### config.mk
export PLATFORM = ihp-sg13g2
export DESIGN_NAME = mem_stage
export DESIGN_NICKNAME = d
export VERILOG_FILES = /design/src/rtl/mem_stage_pkg.sv /design/src/rtl/mem_stage_align.sv /design/src/rtl/mem_stage.sv
export SDC_FILE = /design/constraint.sdc
export NUM_CORES = 1
export LEC_CHECK = 0
export ABC_CLOCK_PERIOD_IN_PS = 1400
export BUFFER_PORTS_ARGS = -buffer_cell sg13g2_buf_2
export CAP_MARGIN = 20
export CELL_PAD_IN_SITES_DETAIL_PLACEMENT = 1
export CELL_PAD_IN_SITES_GLOBAL_PLACEMENT = 2
export CORE_MARGIN = 18
export CORE_UTILIZATION = 30
export CTS_BUF_LIST = sg13g2_buf_8
export CTS_CLUSTER_DIAMETER = 80
export DETAILED_ROUTE_END_ITERATION = 6
export PLACE_DENSITY = 0.85
export SYNTH_ARGS = -nofsm -noshare
export SYNTH_HDL_FRONTEND = slang
export SYNTH_SLANG_ARGS = --single-unit
### constraint.sdc
create_clock -name clk -period 1.4 [get_ports clk]
set_input_delay 0 -clock clk [delete_from_list [all_inputs] [get_ports clk]]
set_output_delay 0 -clock clk [all_outputs]
set_load 0.1 [all_outputs]
### src/rtl/mem_stage_pkg.sv
// Purpose: shared widths, memory-op and FSM encodings for the MEM pipeline stage.
// Latency: n/a (types and helper functions only).
// Backpressure: n/a.
package mem_stage_pkg;

    localparam int REG_ADDR_BUS = 5;
    localparam int REG_BUS      = 32;
    localparam int MEM_OP_BUS   = 4;

    localparam logic [MEM_OP_BUS-1:0] MEM_NOP = 4'd0;
    localparam logic [MEM_OP_BUS-1:0] MEM_LB  = 4'd1;
    localparam logic [MEM_OP_BUS-1:0] MEM_LH  = 4'd2;
    localparam logic [MEM_OP_BUS-1:0] MEM_LW  = 4'd3;
    localparam logic [MEM_OP_BUS-1:0] MEM_LBU = 4'd4;
    localparam logic [MEM_OP_BUS-1:0] MEM_LHU = 4'd5;
    localparam logic [MEM_OP_BUS-1:0] MEM_SB  = 4'd6;
    localparam logic [MEM_OP_BUS-1:0] MEM_SH  = 4'd7;
    localparam logic [MEM_OP_BUS-1:0] MEM_SW  = 4'd8;

    localparam logic                    DISABLED      = 1'b0;
    localparam logic [REG_BUS-1:0]      ZERO_WORD     = 32'h0000_0000;
    localparam logic [REG_ADDR_BUS-1:0] NULL_REG_ADDR = 5'b00000;

    typedef enum logic [1:0] {
        ST_IDLE = 2'd0,
        ST_BUSY = 2'd1,
        ST_DONE = 2'd2
    } mem_state_e;

    function automatic logic is_load(input logic [MEM_OP_BUS-1:0] op);
        return (op == MEM_LB) || (op == MEM_LH) || (op == MEM_LW) ||
               (op == MEM_LBU) || (op == MEM_LHU);
    endfunction

    function automatic logic is_store(input logic [MEM_OP_BUS-1:0] op);
        return (op == MEM_SB) || (op == MEM_SH) || (op == MEM_SW);
    endfunction

    function automatic logic is_mem_op(input logic [MEM_OP_BUS-1:0] op);
        return is_load(op) || is_store(op);
    endfunction

endpackage

### src/rtl/mem_stage_align.sv
// Purpose: byte-lane alignment for loads/stores (enables, replicated store data, extended load data).
// Latency: purely combinational.
// Backpressure: none.
// Ports: op/addr_lo select lanes; sdata -> be/wdata for stores; rdata -> ldata for loads.
module mem_align
    import mem_stage_pkg::*;
(
    input  logic [MEM_OP_BUS-1:0] op,
    input  logic [1:0]            addr_lo,
    input  logic [REG_BUS-1:0]    sdata,
    input  logic [REG_BUS-1:0]    rdata,
    output logic [3:0]            be,
    output logic [REG_BUS-1:0]    wdata,
    output logic [REG_BUS-1:0]    ldata
);

    logic [7:0]  lane_b;
    logic [15:0] lane_h;

    always_comb begin
        lane_b = rdata[7:0];
        case (addr_lo)
            2'd1:    lane_b = rdata[15:8];
            2'd2:    lane_b = rdata[23:16];
            2'd3:    lane_b = rdata[31:24];
            default: lane_b = rdata[7:0];
        endcase
        // halfword lane ignores addr_lo[0]: misaligned halfwords round down
        lane_h = addr_lo[1] ? rdata[31:16] : rdata[15:0];
    end

    always_comb begin
        be    = 4'b0000;
        wdata = ZERO_WORD;
        ldata = ZERO_WORD;
        case (op)
            MEM_LB:  ldata = {{24{lane_b[7]}}, lane_b};
            MEM_LBU: ldata = {24'h0, lane_b};
            MEM_LH:  ldata = {{16{lane_h[15]}}, lane_h};
            MEM_LHU: ldata = {16'h0, lane_h};
            MEM_LW:  ldata = rdata;
            MEM_SB: begin
                be    = 4'b0001 << addr_lo;
                wdata = {4{sdata[7:0]}};
            end
            MEM_SH: begin
                be    = 4'b0011 << {addr_lo[1], 1'b0};
                wdata = {2{sdata[15:0]}};
            end
            MEM_SW: begin
                be    = 4'b1111;
                wdata = sdata;
            end
            default: ;
        endcase
    end

endmodule

### src/rtl/mem_stage.sv
// Purpose: MEM pipeline stage; passes ALU results through, runs req/ack data-bus transactions for loads/stores.
// Latency: 0 cycles for non-memory ops; memory ops retire in DONE, 2 cycles after arrival plus bus wait cycles.
// Backpressure: stallreq_mem holds the pipeline while a transaction is pending; stall[3] holds DONE.
// Ports: clk/rst (sync, active low); ex_* from EX/MEM; mem_* to mem_wb; bus_* data-memory bus.
module mem_stage
    import mem_stage_pkg::*;
(
    input  logic                    clk,
    input  logic                    rst,
    input  logic [5:0]              stall,
    input  logic [REG_ADDR_BUS-1:0] ex_wd,
    input  logic                    ex_wreg,
    input  logic [REG_BUS-1:0]      ex_wdata,
    input  logic [MEM_OP_BUS-1:0]   ex_mem_op,
    input  logic [REG_BUS-1:0]      ex_mem_addr,
    input  logic [REG_BUS-1:0]      ex_mem_sdata,
    output logic [REG_ADDR_BUS-1:0] mem_wd,
    output logic                    mem_wreg,
    output logic [REG_BUS-1:0]      mem_wdata,
    output logic                    stallreq_mem,
    output logic                    bus_req,
    output logic                    bus_we,
    output logic [REG_BUS-1:0]      bus_addr,
    output logic [3:0]              bus_be,
    output logic [REG_BUS-1:0]      bus_wdata,
    input  logic                    bus_ack,
    input  logic [REG_BUS-1:0]      bus_rdata
);

    mem_state_e         state_q;
    mem_state_e         state_d;
    logic [REG_BUS-1:0] load_q;
    logic [3:0]         align_be;
    logic [REG_BUS-1:0] align_wdata;
    logic [REG_BUS-1:0] align_ldata;
    logic               stall_unused;

    // only the EX/MEM hold bit matters to this stage
    assign stall_unused = ^{stall[5:4], stall[2:0]};

    // ex_* stay stable through BUSY/DONE because the pipeline is held,
    // so the aligner can work directly off the EX/MEM register
    mem_align u_align (
        .op      (ex_mem_op),
        .addr_lo (ex_mem_addr[1:0]),
        .sdata   (ex_mem_sdata),
        .rdata   (bus_rdata),
        .be      (align_be),
        .wdata   (align_wdata),
        .ldata   (align_ldata)
    );

    always_ff @(posedge clk) begin
        if (!rst) begin
            state_q   <= ST_IDLE;
            bus_req   <= 1'b0;
            bus_we    <= 1'b0;
            bus_addr  <= ZERO_WORD;
            bus_be    <= 4'b0000;
            bus_wdata <= ZERO_WORD;
            load_q    <= ZERO_WORD;
        end else begin
            state_q <= state_d;
            if (state_q == ST_IDLE && is_mem_op(ex_mem_op)) begin
                bus_req   <= 1'b1;
                bus_we    <= is_store(ex_mem_op);
                bus_addr  <= {ex_mem_addr[31:2], 2'b00};
                bus_be    <= align_be;
                bus_wdata <= align_wdata;
            end
            if (state_q == ST_BUSY && bus_ack) begin
                bus_req <= 1'b0;
                load_q  <= align_ldata;
            end
        end
    end

    always_comb begin
        state_d = state_q;
        case (state_q)
            ST_IDLE: if (is_mem_op(ex_mem_op)) state_d = ST_BUSY;
            ST_BUSY: if (bus_ack)              state_d = ST_DONE;
            ST_DONE: if (!stall[3])            state_d = ST_IDLE;
            default:                           state_d = ST_IDLE;
        endcase
    end

    // outputs are forced to their reset values while rst is low so that
    // a combinational pass-through cannot leak stale EX data during reset
    always_comb begin
        mem_wd       = NULL_REG_ADDR;
        mem_wreg     = DISABLED;
        mem_wdata    = ZERO_WORD;
        stallreq_mem = 1'b0;
        if (rst) begin
            case (state_q)
                ST_IDLE: begin
                    if (is_mem_op(ex_mem_op)) begin
                        stallreq_mem = 1'b1;
                    end else begin
                        mem_wd    = ex_wd;
                        mem_wreg  = ex_wreg;
                        mem_wdata = ex_wdata;
                    end
                end
                ST_BUSY: stallreq_mem = 1'b1;
                ST_DONE: begin
                    mem_wd = ex_wd;
                    if (is_load(ex_mem_op)) begin
                        mem_wreg  = ex_wreg;
                        mem_wdata = load_q;
                    end
                end
                default: ;
            endcase
        end
    end

endmodule

==> results of run 1 <==
[where the power goes]
| part | switching, uW | total, uW | internal [uW] |
|---|---|---|---|
| sequential | 82.9 | 4310 | 4230 |
| clock | 772 | 1680 | 908 |
| combinational | 1350 | 2110 | 762 |
| total | 2200 | 8100 | 5900 |
[state kept, by name (all words and copies together), names as in the netlist]
| signal | count |
|---|---|
| bus_addr | 30 |
| bus_be | 4 |
| bus_req | 1 |
| bus_wdata | 32 |
| bus_we | 1 |
| load_q | 32 |
| state_q | 2 |
[synth_stat cells]
library cell    n  area share
nand2_1       119       0.086
a21oi_1       108       0.097
dfrbpq_1      102        0.50
o21ai_1        82       0.074
inv_1          38       0.021
buf_1          34       0.024
nor2_1         33       0.024
a22oi_1        28       0.030
nor3_1         17       0.015
mux2_1         16       0.029
buf_2          14       0.013
nor2b_1        13       0.012
a221oi_1       11       0.016
and2_1         10      0.0090
buf_4           8       0.012
nand3_1         7      0.0063
buf_8           6       0.014
nand2b_1        3      0.0027
or2_1           3      0.0027
and3_1          2      0.0025
xor2_1          2      0.0029
mux4_1          1      0.0038
nand2_2         1      0.0011
nand3b_1        1      0.0013
nor2_2          1      0.0011
nor2b_2         1      0.0013
nor3_2          1      0.0016
nor4_1          1      0.0011
tiehi           1     0.00072
tielo           1     0.00072
[kinds of logic (layout without fill, tap and decap cells)]
family / count (synthesis) / count (layout) / share of synthesized area
buffers and inverters: 100 / 495 / 0.0832
DFF: 102 / 102 / 0.496
other: 2 / 104 / 0.00144
and+or+nand+nor: 213 / 213 / 0.167
muxes: 17 / 17 / 0.0326
xor gates and xnor gates: 2 / 2 / 0.00288
AOI/OAI and AO/OA: 229 / 229 / 0.217
[metrics by stage]
stage	std cells	cell area [um2]
finish	1162	16700
global placement	1030	14500
floorplan	767	10800
CTS	1152	16500
global route	1162	16700
detailed placement	1030	14500
[path summary, 6_finish.rpt]
check | startpoint | endpoint | slack (ps)
hold reg to reg | bus_addr[18] | bus_addr[18] | 300
hold / removal | bus_rdata[14] | load_q[14] | 30
setup / recovery | state_q[0] | mem_wdata[9] | 50
setup reg to reg | state_q[0] | bus_wdata[17] | 180
[what timing repair did]
item	CTS	global route
resized for setup	7	19
hold buffers	89	3
setup endpoints to repair	31	29
cloned	0	0
hold endpoints to repair	88	3
pin swaps	3	3
setup buffers	6	8
[critical path, stage by stage, from the launching register on]
cell	delay [ps]
dfrbpq_2	200
inv_2	60
nand2_2	70
nor2b_2	100
nand2_2	100
buf_8	110
buf_4	90
o21ai_1	220
buf_16	150
[area by class of cell]
type / instances / area share
multi-input combinational: 461 / 0.258
sequential: 102 / 0.300
tie: 104 / 0.0452
clock inverter: 10 / 0.00326
timing repair buffer: 430 / 0.357
inverter: 38 / 0.0126
clock buffer: 17 / 0.0240
[metal layers]
layer	track usage	up-vias	routed length [um]
Metal1	-	3225	-
Metal3	0.135	100	14100
Metal4	0.000642	0	702
Metal5	0	-	0
Metal2	0.242	2886	19100
==> impl_metrics.json, run 1 <==
{
  "tapCellCount": 0,
  "hold_viol_final": 0,
  "syn-cell-area_mm2": 0.0101,
  "violations": "fanout limit",
  "max_freq_mhz": 741,
  "slew_viol_final": 0,
  "grt_max_degree": 17,
  "peakVddDrop_mv": 6.59,
  "fin_tns_setup_ps": 0,
  "hold_class": "input port to register",
  "rows": 48,
  "hpwl_mm": 25.9,
  "die_w_um": 219,
  "synth_seq_area_share": 0.496,
  "post_drt_via_cell_ratio": 5.35,
  "rsz0062_at_grt": "true",
  "vias": 6211,
  "netlist_instances": 665,
  "insertion_delay_ps": 240,
  "power-per-cell-area_mw_per_mm2": 485,
  "ys_seq_elements": 102,
  "ff2ff_path_depth": 8,
  "grt_pass1_wl_mm": 49.3,
  "syn_area_per_cell_um2": 15.2,
  "drtPass1Iterations": 4,
  "required_ps": 1400,
  "grt_pass1_vias": 6632,
  "drt_iter0_markers": 354,
  "die_y_um": 219,
  "drtAntennaViolNets": 0,
  "cts-buffers-inserted": 17,
  "hold_depth": 3,
  "routed_wl_mm": 33.9,
  "clk_pin_slew_worst_paths_ps": 30,
  "fin_crit_ps": 1350,
  "end_kind": "primary output",
  "gr-usage-all-layers": 0.0914,
  "dieArea_mm2": 0.0481,
  "status": "finished with violations",
  "wl_per_cell_um": 29.2,
  "setup_viol_count_final": 0,
  "clock_skew_ps": 8.61,
  "fill_cells": 2309,
  "synth_warnings": 1,
  "fin_ws_ps": 50.0,
  "final_common_cell": "buf_2",
  "worstPathMaxFanout": 8,
  "overflow": 0,
  "clock_path_buffers": 2,
  "start_util": 0.304,
  "arrival_ps": 1350,
  "final_cell_mix": "221 x buf_2, 108 x a21oi_1, 103 x nand2_1",
  "cap_violations": 0,
  "hold_ws_ps": 30.5,
  "fanout_violations": 1,
  "cts_sinks": 102,
  "drc_errors": 0,
  "path_class": "register to primary output",
  "drive_gt1_frac": 0.269,
  "clock-root-buffer": "buf_8",
  "fin_util": 0.503,
  "layout.nets": 1301,
  "seq_area_mm2": 0.00500,
  "multi_input_area_mm2": 0.00431,
  "antenna_found_initial": 0,
  "place_ws_ps": 59.2,
  "globalplace.congestion": 0.573,
  "slew_headroom": 0.827,
  "cts_tree": "done",
  "boundaryPins": 256,
  "layout_worst_path_cycle_share": 0.964,
  "leakage_uw": 1.06,
  "htree_num_levels": 4,
  "worst_slew_pin_slew_ps": 435,
  "core_mm2": 0.0332,
  "power_uw": 8100,
  "antennaDiodeCount": 0,
  "port_buffers": 248,
  "ys_types": 30,
  "cp-start-kind": "register",
  "syn_to_final_growth_pct": 65.6
}
No activity file was read; power rests on OpenSTA's default activity.
==> inputs of run 2 (changes only) <==
--- a/config.mk
+++ b/config.mk
@@ -5,17 +5,17 @@
 export SDC_FILE = /design/constraint.sdc
 export NUM_CORES = 1
 export LEC_CHECK = 0
-export ABC_CLOCK_PERIOD_IN_PS = 1400
 export BUFFER_PORTS_ARGS = -buffer_cell sg13g2_buf_2
 export CAP_MARGIN = 20
 export CELL_PAD_IN_SITES_DETAIL_PLACEMENT = 1
 export CELL_PAD_IN_SITES_GLOBAL_PLACEMENT = 2
 export CORE_MARGIN = 18
-export CORE_UTILIZATION = 30
+export CORE_UTILIZATION = 33
 export CTS_BUF_LIST = sg13g2_buf_8
 export CTS_CLUSTER_DIAMETER = 80
 export DETAILED_ROUTE_END_ITERATION = 6
-export PLACE_DENSITY = 0.85
+export PLACE_DENSITY = 0.87
 export SYNTH_ARGS = -nofsm -noshare
 export SYNTH_HDL_FRONTEND = slang
+export SYNTH_HIERARCHICAL = 1
 export SYNTH_SLANG_ARGS = --single-unit
==> run 2 against run 1 <==
The run still ends with fanout limit unresolved. Critical path depth fell by 1. Clock power barely moved. Clock skew fell by 4.0 ps. Critical path type unchanged.
==> impl_metrics.json, run 2 <==
{
  "crit_buf_inv": 4,
  "critPathSlowestCell": "dfrbpq_2",
  "hold_class": "input port to register",
  "antennaDiodeCount": 0,
  "clock_skew_ps": 4.57,
  "insertion_delay_ps": 240,
  "synth_seq_area_share": 0.422,
  "drt_iter0_markers": 213,
  "power-per-cell-area_mw_per_mm2": 445,
  "layout_worst_path_cycle_share": 0.914,
  "post_drt_via_cell_ratio": 5.46,
  "wl_metal3_mm": 15.7,
  "worst_slew_pin_slew_ps": 249,
  "drtAntennaViolNets": 0,
  "hold_viol_final": 0,
  "slew_viol_final": 0,
  "setup_viol_count_final": 0,
  "die_y_um": 225,
  "synth-main-ff-cell": "dfrbpq_1",
  "syn-cell-area_mm2": 0.0118,
  "ys_seq_elements": 102,
  "cap_violations": 0,
  "fanout_violations": 1,
  "top_layer_used": "Metal5",
  "vias": 6641,
  "grt_pass1_wl_mm": 53.2,
  "status": "finished with violations",
  "drc_errors": 0,
  "worstPathMaxFanout": 8,
  "final_cell_mix": "229 x buf_2, 113 x nand3_1, 102 x tiehi",
  "end_kind": "primary output",
  "core_mm2": 0.0349,
  "synth_warnings": 4,
  "clock_path_buffers": 2,
  "cp-start-kind": "register",
  "antenna_found_initial": 0,
  "dr_wl_metal4_um": 627,
  "syn_to_final_growth_pct": 46.1,
  "leakage_uw": 1.12,
  "slowest_delay_ps": 210,
  "grt_pass1_vias": 7222,
  "port_buffers": 248,
  "dieArea_mm2": 0.0508,
  "rows": 49,
  "synth_common_cells": "113 x nand3_1, 110 x a21oi_1, 102 x dfrbpq_1",
  "final_common_cell": "buf_2",
  "start_util": 0.339,
  "routed_wl_mm": 35.5,
  "final_area_mm2": 0.0173,
  "clk_pin_slew_worst_paths_ps": 30,
  "cts_sinks": 102,
  "slew_headroom": 0.901,
  "htree_num_levels": 4,
  "arrival_ps": 1280,
  "boundaryPins": 256,
  "fin_util": 0.495,
  "layout.nets": 1356,
  "reg_top3": "bus_wdata (32), load_q (32), bus_addr (30)",
  "clock-root-buffer": "buf_8",
  "globalplace.congestion": 0.575,
  "critical_path.cell_chain": "inv_2, nor4_2, buf_8, buf_2, nand2_1, a21oi_2, buf_16",
  "netlist_instances": 760,
  "overflow": 0,
  "tapCellCount": 0,
  "hpwl_mm": 29.1,
  "synth_top_area_frac": 0.422,
  "yosys.area.top_type": "dfrbpq_1",
  "layout.cells.non_filler": 1217,
  "fin_tns_setup_ps": 0,
  "die_w_um": 225,
  "synth_most_common_cell": "nand3_1",
  "regToRegSetupSlack_ps": 220,
  "violations": "fanout limit",
  "dpl.cell_count": 1157,
  "cts_tree": "done",
  "cts-buffers-inserted": 17,
  "ys_types": 34,
  "max_freq_mhz": 781,
  "wl_metal2_mm": 19.2,
  "hold_ws_ps": 33.6,
  "peakVddDrop_mv": 9.60,
  "fin_crit_ps": 1280,
  "crit_family": "buffers and inverters",
  "placed_area_mm2": 0.0163,
  "required_ps": 1400,
  "drive_gt1_frac": 0.276,
  "drtPass1Iterations": 4,
  "grt_max_degree": 17,
  "syn_area_per_cell_um2": 15.6,
  "synth_area_leaders": "dfrbpq_1 42%, nand3_1 8.7%, a21oi_1 8.4%, mux2_1 6.7%, o21ai_1 6.4%",
  "path_class": "register to primary output",
  "gr-usage-all-layers": 0.0917,
  "wl_per_cell_um": 29.2,
  "rsz0062_at_grt": "false"
}
-- run 2: changes by cell type after synthesis, sizes merged, moves of 3 or more --
cell	change
a21o	+18
nor2	-26
nand3	+106
or2	-3
nand2	-47
and2	+38
nor3	-15
inv	-18
a21oi	+5
mux2	+28
buf	+16
a221oi	-11
-- run 2: cell type report --
cell class | instances | area (um2)
clock inverter | 10 | 54.4
timing repair buffer | 407 | 5250
fill | 2458 | 17700
inverter | 20 | 111
tie | 104 | 755
sequential | 102 | 5000
multi-input combinational | 557 | 5710
clock buffer | 17 | 401
-- run 2: metrics by stage --
| step | power [uW] | setup WS (ps) |
|---|---|---|
| after global routing | 7970 | 3.65 |
| final | 7680 | 120 |
| after CTS | 7740 | 3.43 |
| after detailed placement | 5960 | 154 |
| after floorplan | 5350 | 55.5 |
| after global placement | 5940 | 187 |
-- run 2: cell families after synthesis --
logic type,share of synthesized area
buffers and inverters,0.108
other,0.00123
flip-flops,0.422
AO/OA/AOI/OAI,0.197
XOR/XNOR,0.00368
multiplexers,0.0707
AND/OR/NAND/NOR,0.196
-- run 2: final timing paths --
path / startpoint / to / cells past startpoint
max reg2reg: state_q[0] / bus_addr[20] / 6
min: ex_mem_sdata[28] / bus_wdata[28] / 5
min reg2reg: state_q[1] / state_q[0] / 1
max: state_q[1] / mem_wdata[11] / 7
-- run 2: timing repair --
item / in CTS / in global routing
setup endpoints to repair: 11 / 30
pin swaps: 0 / 0
cloned: 0 / 0
hold buffers: 33 / 0
gates resized for setup: 3 / 6
endpoints found under the hold margin: 34 / 0
setup buffers: 0 / 0
-- run 2: worst register-to-register path: cells and delay by family (launching register included) --
family / cells / stage delay [ps]
AOI/OAI and AO/OA: 2 / 210
and+or+nand+nor: 1 / 170
DFF: 1 / 220
buffers and inverters: 3 / 460
-- run 2: power breakdown --
| group | internal [uW] | total (uW) | switching (uW) |
|---|---|---|---|
| logic | 696 | 1860 | 1170 |
| registers | 4080 | 4120 | 40.4 |
| clock network | 909 | 1690 | 785 |
| total | 5690 | 7680 | 1990 |
-- run 2: routing by layer --
| layer | global-route usage | up-vias |
|---|---|---|
| Metal5 | 0 | - |
| Metal1 | - | 3552 |
| Metal3 | 0.144 | 82 |
| Metal4 | 0.00155 | 2 |
| Metal2 | 0.231 | 3005 |
==> inputs of run 3 (changes only) <==
--- a/config.mk
+++ b/config.mk
@@ -9,12 +9,12 @@
 export CAP_MARGIN = 20
 export CELL_PAD_IN_SITES_DETAIL_PLACEMENT = 1
 export CELL_PAD_IN_SITES_GLOBAL_PLACEMENT = 2
-export CORE_MARGIN = 18
-export CORE_UTILIZATION = 33
+export CORE_MARGIN = 20
+export CORE_UTILIZATION = 35
 export CTS_BUF_LIST = sg13g2_buf_8
 export CTS_CLUSTER_DIAMETER = 80
 export DETAILED_ROUTE_END_ITERATION = 6
-export PLACE_DENSITY = 0.87
+export PLACE_DENSITY = 0.92
 export SYNTH_ARGS = -nofsm -noshare
 export SYNTH_HDL_FRONTEND = slang
 export SYNTH_HIERARCHICAL = 1
==> constraint.sdc (replaced) <==
create_clock -name clk -period 1.65 [get_ports clk]
set_input_delay 0 -clock clk [delete_from_list [all_inputs] [get_ports clk]]
set_output_delay 0 -clock clk [all_outputs]
set_load 0.1 [all_outputs]
==> run 3 against run 2 <==
The run still ends with fanout limit unresolved. Hold slack improved by 5.0 ps. Worst setup slack improved by 38 ps. Clock power fell by 16%. Register-to-register slack improved by 140 ps. Sequential power fell by 15%. Sequential cell count did not move. Combinational power fell by 16%. Critical path type unchanged. Critical endpoint is now mem_wdata[10]. Largest cell class unchanged.
==> impl_metrics.json, run 3 (synthesis gave the netlist of run 2 again) <==
{
  "status": "finished with violations",
  "violations": "fanout limit",
  "setup_viol_count_final": 0,
  "drtPass1Iterations": 4,
  "wl_per_cell_um": 30.1,
  "cts_sinks": 102,
  "tapCellCount": 0,
  "routed_wl_mm": 36.4,
  "cap_violations": 0,
  "internal_power_uw": 4800,
  "antenna_found_initial": 0,
  "drt_iter0_markers": 245,
  "arrival_ps": 1490,
  "reg_top3": "bus_wdata (32), load_q (32), bus_addr (30)",
  "clock_path_buffers": 2,
  "final_common_cell": "buf_2",
  "slew_headroom": 0.846,
  "fanout_violations": 1,
  "fin_util": 0.522,
  "layout.nets": 1347,
  "fin_tns_setup_ps": 0,
  "hpwl_mm": 29.8,
  "power-per-cell-area_mw_per_mm2": 381,
  "power.switching_uw": 1680,
  "post-cts-setup-buffers": 0,
  "leakage_uw": 0.993,
  "die_y_um": 224,
  "boundaryPins": 256,
  "clk_pin_slew_worst_paths_ps": 30,
  "rsz0062_at_grt": "false",
  "final_cell_mix": "219 x buf_2, 113 x nand3_1, 110 x a21oi_1",
  "drc_errors": 0,
  "cts_tree": "done",
  "cp-start-kind": "register",
  "dieArea_mm2": 0.0501,
  "comb_power_share": 0.241,
  "peakVddDrop_mv": 7.96,
  "slew_viol_final": 0,
  "path_class": "register to primary output",
  "overflow": 0,
  "cts-buffers-inserted": 17,
  "fill_cells": 2264,
  "vias": 6763,
  "syn_to_final_growth_pct": 43.6,
  "port_buffers": 248,
  "start_util": 0.363,
  "die_w_um": 224,
  "worst_slew_pin_slew_ps": 387,
  "post_cts_resized": 0,
  "htree_num_levels": 4,
  "core_mm2": 0.0326,
  "drive_gt1_frac": 0.243,
  "gr-usage-all-layers": 0.0947,
  "hold_viol_final": 0,
  "max_freq_mhz": 670,
  "fin_crit_ps": 1490,
  "required_ps": 1650,
  "grt_max_degree": 17,
  "drtAntennaViolNets": 0,
  "end_kind": "primary output",
  "pwr-share-clk": 0.220,
  "grt_pass1_vias": 7233,
  "grt_pass1_wl_mm": 53.9,
  "clock-root-buffer": "buf_8",
  "switching_share": 0.258,
  "insertion_delay_ps": 230,
  "post_drt_via_cell_ratio": 5.60,
  "clock_skew_ps": 3.14,
  "rows": 47,
  "layout_worst_path_cycle_share": 0.904,
  "globalplace.congestion": 0.608,
  "worstPathMaxFanout": 8,
  "antennaDiodeCount": 0,
  "hold_class": "input port to register",
  "p_seq_frac": 0.540
}
[run 3: cell types whose count changed in the layout (fill, tap and decap cells not counted), moves of 4 or more]
cell,before,now
a21oi_1,79,110
a21oi_2,34,3
buf_2,229,219
buf_4,2,8
buf_8,22,18
[run 3: power by group through the flow]
stage | Clock, uW | Sequential, uW | Combinational [uW]
after CTS | 1470 | 3500 | 1560
after detailed placement | 0 | 3530 | 1500
after global routing | 1550 | 3500 | 1660
final | 1420 | 3500 | 1560
after global placement | 0 | 3530 | 1480
after floorplan | 0 | 3790 | 731
[run 3: area by class of cell]
class,count,area [um2],share of cell area
multi-input cells,557,5540,0.326
repair buffers,398,5140,0.302
tie cells,104,755,0.0444
inverters,20,109,0.00641
clock inverters,10,54.4,0.00320
clock buffers,17,401,0.0236
flip-flops and latches,102,5000,0.294
[run 3: metrics by stage]
stage	std cells	cell area, um2	hold slack, ps	power, uW	setup slack [ps]
finish	1208	17000	38.6	6480	158
global placement	1149	16000	176	5010	324
floorplan	862	12600	104	4530	209
detailed placement	1149	16000	179	5040	289
CTS	1208	17000	15.8	6520	123
global route	1208	17000	29.3	6710	4.11
[run 3: per-layer routing]
metal,global-route usage,vias up,wire length (um)
Metal5,0,-,0
Metal2,0.241,3150,19800
Metal1,-,3531,-
Metal3,0.148,82,16000
Metal4,0.000521,0,543
[run 3: repair_timing]
item	in CTS	in global routing
hold buffers	32	0
endpoints found under the setup margin	0	0
endpoints found under the hold margin	32	0
[run 3: final timing paths]
kind	cells after the start	slack [ps]	startpoint	endpoint
max	7	160	state_q[1]	mem_wdata[10]
min	5	40	ex_mem_sdata[30]	bus_wdata[30]
max reg2reg	6	360	state_q[0]	bus_addr[30]
min reg2reg	2	300	bus_req	bus_req
[run 3: critical path: stages, from the launching register on]
cell and delay (ps):
dfrbpq_1 220, inv_1 120, nor4_2 160, buf_4 170, buf_1 180, nand2_1 100
a21oi_1 180, buf_16 140
